### config.mk
export PLATFORM = asap7
export DESIGN_NAME = wb_arbiter2
export DESIGN_NICKNAME = d
export VERILOG_FILES = /design/src/rtl/wb_arbiter2.sv
export SDC_FILE = /design/constraint.sdc
export NUM_CORES = 1
export LEC_CHECK = 0
export BUFFER_PORTS_ARGS = -buffer_cell BUFx2_ASAP7_75t_R
export CAP_MARGIN = 15
export CORE_MARGIN = 1.2
export CORE_UTILIZATION = 42
export CORNER = BC
export DETAILED_ROUTE_END_ITERATION = 6
export PLACE_DENSITY = 0.94
export SYNTH_ARGS = -nofsm -noshare
export SYNTH_HDL_FRONTEND = slang
export SYNTH_SLANG_ARGS = --single-unit
### constraint.sdc
# times in ps, capacitances in fF
create_clock -name sys_clk_i -period 410 [get_ports sys_clk_i]
set_input_delay 82 -clock sys_clk_i [delete_from_list [all_inputs] [get_ports sys_clk_i]]
set_output_delay 82 -clock sys_clk_i [all_outputs]
set_load 10 [all_outputs]
### src/rtl/wb_arbiter2.sv
// Two-master Wishbone arbiter with round-robin on every ack and a per-grant ack timeout.
// Master 0 is the J1 code bus and master 1 is the J1 data bus. Both share one slave.
module wb_arbiter2 #(
    parameter int unsigned TO_CYCLES = 64
) (
    input  logic        sys_clk_i,
    input  logic        sys_rst_ni,
    // requester 0
    input  logic [15:0] m0_adr,
    input  logic [15:0] m0_dat_o,
    output logic [15:0] m0_dat_i,
    input  logic        m0_cyc,
    input  logic        m0_stb,
    input  logic        m0_we,
    output logic        m0_ack,
    // requester 1
    input  logic [15:0] m1_adr,
    input  logic [15:0] m1_dat_o,
    output logic [15:0] m1_dat_i,
    input  logic        m1_cyc,
    input  logic        m1_stb,
    input  logic        m1_we,
    output logic        m1_ack,
    // shared slave
    output logic [15:0] s_adr,
    output logic [15:0] s_dat_o,
    input  logic [15:0] s_dat_i,
    output logic        s_cyc,
    output logic        s_stb,
    output logic        s_we,
    input  logic        s_ack,
    // status
    output logic [1:0]  gnt_o,
    output logic        to_flag_o,
    input  logic        to_clr_i
);

    typedef enum logic [1:0] {
        IDLE = 2'd0,
        GNT0 = 2'd1,
        GNT1 = 2'd2
    } state_t;

    localparam logic [7:0] TO_LAST = 8'((TO_CYCLES == 0) ? 0 : TO_CYCLES - 1);

    state_t      state_reg;
    logic [1:0]  gnt_reg;
    logic        last_reg;
    logic [7:0]  cnt_reg;
    logic        to_ack_reg;
    logic        to_flag_reg;

    logic [15:0] m_adr [2];
    logic [15:0] m_dat [2];
    logic [1:0]  m_cyc;
    logic [1:0]  m_stb;
    logic [1:0]  m_we;
    logic [1:0]  req;
    logic [1:0]  ack_vec;
    logic        granted;
    logic        sel;
    logic        cur_req;
    logic        other_req;
    logic        mst_ack;
    logic        to_hit;

    assign m_adr[0] = m0_adr;
    assign m_adr[1] = m1_adr;
    assign m_dat[0] = m0_dat_o;
    assign m_dat[1] = m1_dat_o;
    assign m_cyc    = {m1_cyc, m0_cyc};
    assign m_stb    = {m1_stb, m0_stb};
    assign m_we     = {m1_we, m0_we};

    // gnt_reg is kept one-hot in lockstep with state_reg, so it doubles as the mux select
    assign granted   = |gnt_reg;
    assign sel       = gnt_reg[1];
    assign cur_req   = req[sel];
    assign other_req = req[~sel];
    assign mst_ack   = to_ack_reg | s_ack;
    assign to_hit    = (TO_CYCLES != 0) && (cnt_reg == TO_LAST);

    generate
        for (genvar gi = 0; gi < 2; gi++) begin : g_master
            assign req[gi]     = m_cyc[gi] & m_stb[gi];
            assign ack_vec[gi] = gnt_reg[gi] & mst_ack;
        end
    endgenerate

    // stb is withheld during the synthetic timeout ack so the slave sees no new cycle
    assign s_adr   = granted ? m_adr[sel] : 16'h0000;
    assign s_dat_o = granted ? m_dat[sel] : 16'h0000;
    assign s_we    = granted & m_we[sel];
    assign s_cyc   = granted & m_cyc[sel];
    assign s_stb   = granted & ~to_ack_reg & m_stb[sel];

    assign m0_ack    = ack_vec[0];
    assign m1_ack    = ack_vec[1];
    assign m0_dat_i  = s_dat_i;
    assign m1_dat_i  = s_dat_i;
    assign gnt_o     = gnt_reg;
    assign to_flag_o = to_flag_reg;

    always_ff @(posedge sys_clk_i or negedge sys_rst_ni) begin
        if (!sys_rst_ni) begin
            state_reg   <= IDLE;
            gnt_reg     <= 2'b00;
            last_reg    <= 1'b1;
            cnt_reg     <= 8'd0;
            to_ack_reg  <= 1'b0;
            to_flag_reg <= 1'b0;
        end else begin
            if (to_clr_i) begin
                to_flag_reg <= 1'b0;
            end
            case (state_reg)
                IDLE: begin
                    cnt_reg    <= 8'd0;
                    to_ack_reg <= 1'b0;
                    if (req[0] && (!req[1] || last_reg)) begin
                        state_reg <= GNT0;
                        gnt_reg   <= 2'b01;
                    end else if (req[1]) begin
                        state_reg <= GNT1;
                        gnt_reg   <= 2'b10;
                    end
                end
                default: begin
                    cnt_reg <= 8'd0;
                    if (to_ack_reg) begin
                        to_ack_reg <= 1'b0;
                        last_reg   <= sel;
                        state_reg  <= IDLE;
                        gnt_reg    <= 2'b00;
                    end else if (s_ack) begin
                        // a real ack wins over a coincident timeout
                        last_reg <= sel;
                        if (other_req) begin
                            state_reg <= sel ? GNT0 : GNT1;
                            gnt_reg   <= sel ? 2'b01 : 2'b10;
                        end else if (!cur_req) begin
                            state_reg <= IDLE;
                            gnt_reg   <= 2'b00;
                        end
                    end else if (!cur_req) begin
                        state_reg <= IDLE;
                        gnt_reg   <= 2'b00;
                    end else if (to_hit) begin
                        to_ack_reg  <= 1'b1;
                        to_flag_reg <= 1'b1;
                    end else begin
                        cnt_reg <= cnt_reg + 8'd1;
                    end
                end
            endcase
        end
    end

endmodule

==> summary.md, run 1 <==
| Metric | Value |
|---|---|
| RR Startpoint | `gnt_o[1]$_DFFE_PN0P_` |
| Vias in the first global route | `between 1500 and 2000` |
| # DRC | `0` |
| P_sw | `between 0.2 and 0.3 mW` |
| Final Hold Viols | `0` |
| RSZ-0062 raised after global routing | `false` |
| Switching share of power | `0.6161` |
| Sequential element share of the synthesized area | `0.2600` |
| Max clock buf depth | `2` |
| Leakage power | `between 15 and 20 nW` |
| Row count | `26` |
| Endpoints failing setup | `0` |
| Clk root buf | `BUFx2` |
| Max_cap viols | `0` |
| Post-Synthesis Cells | `205` |
| Worst VDD drop | `between 2 and 2.5 mV` |
| Global route overflow | `0` |
| WL per Instance | `1.850 um` |
| DR iter-0 viols | `40` |
| WL M2 | `between 200 and 250 um` |
| Max_slew headroom | `0.7789` |
| Final instance area | `a little under 30 sq um` |
| Horiz. Die Dim | `about 9.6 um` |
| Setup tns final | `0 ps` |
| Via density per instance | `about 6.5` |
| Overall die height | `around 9.6 um` |
| DR top layer | `M6` |
| Worst hold margin | `47.68 ps` |
| Tmin final | `287.0 ps` |
| Yosys cell types | `25` |
| CTS buffer count | `3` |
| WL M4 | `~130 um` |
| Global-route wire length before repair | `931 um` |
| RePlAce Congestion | `between 0.5 and 0.6` |
| Worst Setup Path Type | `register to output pin` |
| TritonCTS clock tree | `built` |
| CP arrival | `approximately 200 ps` |
| Clock slew at reported path FFs | `about 19 ps` |
| Seq cells post-synth | `15` |
| Slew Limit Fails | `0` |
| Core ar. | `about 50 sq um` |
| GRT Total Usage | `0.07790` |
| Starting Density | `0.4371` |
| Largest net degree at the start of global routing | `between 40 and 50` |
| Clock share of power | `0.064` |
| Post-CTS sizing | `0` |
| Number of flip-flops under the largest register name | `8` |
| Final nets | `around 390` |
| Least-Margin Pin Slew | `approximately 71 ps` |
| Antenna Cells | `0` |
| Post-CTS Setup Bufs | `0` |
| CTS H-tree lvls | `1` |
| Logic pwr share | `0.828` |
| Hold-fix buffer count after cts | `0` |
| Yosys warning total | `1` |
| Flop pwr share | `0.107` |
| HP Class | `register to register` |
| Synthesized area per cell | `approximately 0.11 sq um` |
| Die area | `approximately 92 sq um` |
| Pre-antenna DRT Iters | `4` |
| Worst-path fanout max | `34` |
| Vias | `between 2000 and 2500` |
| Kind of start point of the critical path | `register` |
| Largest cells by area after synthesis | `DFFASRHQNx1 26%, AND3x1 18%, AO21x1 16%` |
| Min-delay src | `to_flag_o$_DFF_PN0_` |
| Post-DRT Antenna Nets | `0` |
| Proportion of layout cells with a drive suffix above 1 | `0.4898` |
| Tot Pwr | `0.4572 mW` |
| Final HPWL DP | `about 530 um` |
| Placed Area | `~29 sq um` |
| M3 Wirelength | `239 um` |
| Port bufs | `approximately 110` |
| Share of the synthesized area in the top cell type | `0.2600` |
| Worst setup EP type | `output pin` |
| Sink Count | `15` |
| Worst setup margin | `between 100 and 150 ps` |
| Cell Area, Synth | `approximately 22 sq um` |
| Period utilization | `0.6999` |
| I/O Pins | `162` |
| Area leader, netlist | `DFFASRHQNx1` |
| Worst skew pair latency | `around 31 ps` |
| Layout area overhead | `34.87%` |
| Total Wirelength | `between 600 and 700 um` |
| CP startpoint | `gnt_o[0]$_DFFE_PN0P_` |
| Int Power | `around 0.18 mW` |
| CP required | `around 330 ps` |
| Fmax | `approximately 3500 MHz` |
| Skew final | `2.419 ps` |
| PwrDens | `roughly 16000 mW/mm^2` |
| Post-Place Setup Slack | `between 150 and 200 ps` |
| Status | `finished, final reports clean` |
==> cells in the final DEF, fill, tap and decap left out <==
cell,synthesis,final
DFFASRHQNx1,15,15
NAND2x1,7,7
AO221x1,1,1
AND3x1,46,46
OAI21x1,2,2
OR4x1,1,1
NOR2x1,4,4
NOR2x2,1,1
INVx1,9,9
BUFx2,44,117
OA211x2,1,1
TIEHIx1,1,15
XOR2x2,1,1
NAND3x1,1,1
AO21x1,41,41
BUFx3,1,3
AND3x2,1,1
OR2x2,1,1
AND4x1,2,2
AND2x2,10,10
OR4x2,1,1
OR3x1,4,4
OA21x2,7,7
OR5x2,1,1
AO32x1,2,2
==> cell usage after synthesis <==
cell	number
INVx1	9
NAND2x1	7
AND3x1	46
OA21x2	7
NOR2x1	4
OR3x1	4
OA211x2	1
XOR2x2	1
DFFASRHQNx1	15
AND3x2	1
AO221x1	1
BUFx3	1
AO32x1	2
NOR2x2	1
OAI21x1	2
OR5x2	1
OR4x2	1
BUFx2	44
AO21x1	41
TIEHIx1	1
OR2x2	1
NAND3x1	1
AND2x2	10
AND4x1	2
OR4x1	1
==> through the flow <==
step / util / std cells
detailed placement: 0.5836 / 342
CTS: 0.5895 / 346
finish: 0.5895 / 346
floorplan: - / 219
global route: 0.5895 / 346
global placement: 0.5836 / 342
==> cells by family after synthesis <==
logic type	Yosys count	share of synthesized area
AND/OR/NAND/NOR	80	0.3320
XOR/XNOR	1	0.007333
buffers and inverters	54	0.1687
other	1	0.002000
AO/OA/AOI/OAI	54	0.2300
flip-flops	15	0.2600
==> area by class of cell <==
class                      count  area [sq um]
tie                           15        0.6561
multi-input combinational    135         12.45
tap                           52         1.516
fill                         261         20.54
timing repair buffer         116         8.500
clock buffer                   4        0.2916
inverter                       9        0.3937
sequential                    15         5.686
==> worst paths after layout <==
path | slack [ps] | depth (start not counted) | to
max in group asynchronous | 328 | 1 | last_reg$_DFFE_PN1P_
min reg2reg | 48 | 2 | to_flag_o$_DFF_PN0_
max | 123 | 5 | s_adr[11]
min in group asynchronous | 53 | 1 | cnt_reg[0]$_DFF_PN0_
max reg2reg | 198 | 5 | cnt_reg[7]$_DFF_PN0_
min | 48 | 2 | to_flag_o$_DFF_PN0_
==> metal layers <==
layer / track usage / vias to the layer above
M1: - / 846
M2: 0.1746 / 1111
M3: 0.1328 / 199
M4: 0.03991 / 62
M5: 0.03305 / 26
M6: 0.006494 / 0
M7: 0 / -
==> worst max-delay path, stage by stage (launching register included) <==
cell and delay, ps:
DFFASRHQNx1 48, INVx1 19, BUFx3 37, AND3x1 22
AO21x1 13, BUFx2 26
==> power by group through the flow <==
stage	clock network, mW	registers (mW)	logic, mW
2_1_floorplan	0	0.0506	0.333
3_5_place_dp	0	0.0503	0.379
6_report	0.0294	0.0491	0.379
3_3_place_gp	0	0.0501	0.378
4_1_cts	0.0301	0.0492	0.379
5_1_grt	0.0318	0.0496	0.389
No activity file was read; power rests on OpenSTA's default activity.
==> inputs of run 2 (changes only) <==
Settings changed: CORE_UTILIZATION 42 to 35, PLACE_DENSITY 0.94 to 0.85.
Clock period 410 ps to 260 ps, I/O delays scaled along.
==> summary.md, run 2 (same netlist as run 1, synthesis figures left out) <==
| Metric | Value |
|---|---|
| Status | `finished, final reports clean` |
| TritonCTS clock tree | `built` |
| Worst hold margin | `about 22 ps` |
| Global route overflow | `0` |
| Skew final | `around 2.8 ps` |
| Pre-antenna DRT Iters | `3` |
| Slowest CP cell | `DFFASRHQNx1` |
| Period utilization | `0.9547` |
| Tmin final | `~250 ps` |
| Fmax | `around 4000 MHz` |
| Flop pwr share | `0.103` |
| Max_slew headroom | `0.8200` |
| Buffers & Inverters on Critical Path | `2` |
| DR iter-0 viols | `144` |
| CP required | `208 ps` |
| Die area | `about 110 sq um` |
| RSZ-0062 raised after global routing | `false` |
| RePlAce Congestion | `just over 0.5` |
| Proportion of layout cells with a drive suffix above 1 | `0.4898` |
| Largest net degree at the start of global routing | `41` |
| Starting Density | `0.3695` |
| Slew Limit Fails | `0` |
| Global-route wire length before repair | `around 970 um` |
| HP Class | `input pin to asynchronous set/reset pin` |
| Post-DRT Antenna Nets | `0` |
| Endpoints failing setup | `0` |
| Placed Area | `29.44 sq um` |
| Length in cells of the worst reg-to-reg path | `5` |
| Max_cap viols | `0` |
| Layout area overhead | `36.73%` |
| WL per Instance | `between 1.5 and 2 um` |
| Most common cell after layout, fill and taps aside | `BUFx2` |
| Worst r2r dst | `cnt_reg[7]$_DFF_PN0_` |
| Fin cells | `350` |
| Port bufs | `between 100 and 150` |
| Antenna Cells | `0` |
| Final instance area | `29.90 sq um` |
| Logic pwr share | `0.803` |
| Clock slew at reported path FFs | `between 20 and 25 ps` |
| CTS buffer count | `3` |
| PwrDens | `between 20000 and 25000 mW/mm^2` |
| I/O Pins | `roughly 160` |
| Core Util, Final | `0.5052` |
| Max clock buf depth | `2` |
| Setup tns final | `0 ps` |
| CP startpoint | `gnt_o[1]$_DFFE_PN0P_` |
| Sink Count | `15` |
| Post-CTS Setup Bufs | `0` |
| CTS H-tree lvls | `1` |
| Worst-path fanout max | `40` |
| CP arrival | `about 200 ps` |
| Worst VDD drop | `between 3 and 4 mV` |
| Final HPWL DP | `slightly above 500 um` |
| Commonest cells after routing, fill and taps aside | `116 x BUFx2, 46 x AND3x1, 41 x AO21x1` |
| P_sw | `0.4446 mW` |
| Final Hold Viols | `0` |
| Final nets | `slightly below 400` |
| CP max stage delay | `between 40 and 50 ps` |
| Worst Setup Path Type | `register to output pin` |
| Worst skew pair latency | `between 30 and 40 ps` |
| Kind of start point of the critical path | `register` |
| Dpl cells | `around 350` |
| Row count | `28` |
| Core ar. | `~59 sq um` |
| Least-Margin Pin Slew | `about 58 ps` |
| RR Startpoint | `gnt_o[1]$_DFFE_PN0P_` |
| GRT Total Usage | `0.06833` |
| Clk root buf | `BUFx2` |
| Reg2Reg Setup Slack | `~53 ps` |
| Horiz. Die Dim | `a little over 10 um` |
| Switching share of power | `0.5956` |
| Vias | `approximately 2200` |
| Vias in the first global route | `~1900` |
| Via density per instance | `~6.2` |
| Total Wirelength | `roughly 620 um` |
| Leakage power | `about 17 nW` |
| Overall die height | `a little over 10 um` |
| Crit-path leading delay family | `buffers and inverters` |
| Cell Chain, Critical Path | `BUFx4 -> AND3x1 -> AO21x1 -> AND2x2 -> BUFx2` |
| Clock share of power | `0.093` |
| Int Power | `just over 0.3 mW` |
| # DRC | `0` |
| Worst setup EP type | `output pin` |
| Number of flip-flops under the largest register name | `8` |
-- run 2: per-stage QoR --
| step | setup slack [ps] | power [mW] |
|---|---|---|
| 2_1_floorplan | 40.07 | 0.6052 |
| 3_3_place_gp | 47.79 | 0.6784 |
| 3_5_place_dp | 47.83 | 0.6799 |
| 4_1_cts | 9.464 | 0.7494 |
| 5_1_grt | 4.928 | 0.7692 |
| 6_report | 11.77 | 0.7464 |
-- run 2: worst max path at each step --
stage	end	cells past startpoint
final	s_stb	5
after global routing	s_stb	5
after CTS	s_stb	5
after detailed placement	s_stb	5
after global placement	s_stb	5
after floorplan	s_dat_o[10]	5
-- run 2: cell type report --
cell class                 count  area [sq um]
clock buffer                   4        0.4520
fill                         341         29.29
inverter                       9        0.3937
multi-input combinational    135         12.45
sequential                    15         5.686
tap                           56         1.633
tie                           15        0.6561
timing repair buffer         116         8.631
-- run 2: what timing repair did --
item | in CTS | in global routing
endpoints found under the setup margin | 0 | 1
hold buffers | 0 | 0
resized for setup | 0 | 1
-- run 2: layer usage --
| layer | track usage | part of all wire | wire length, um |
|---|---|---|---|
| M5 | 0.02583 | 0.059 | 37 |
| M3 | 0.1153 | 0.39 | 245 |
| M6 | 0.002381 | 0.0032 | 2 |
| M4 | 0.03348 | 0.15 | 94 |
| M7 | 0 | 0 | 0 |
| M2 | 0.1595 | 0.39 | 243 |
-- run 2: power groups by stage --
stage	logic, mW	registers [mW]	clock network (mW)
floorplan	0.525	0.0798	0
global placement	0.600	0.0788	0
detailed placement	0.601	0.0792	0
CTS	0.601	0.0773	0.0707
global route	0.617	0.0778	0.0743
finish	0.600	0.0772	0.0696
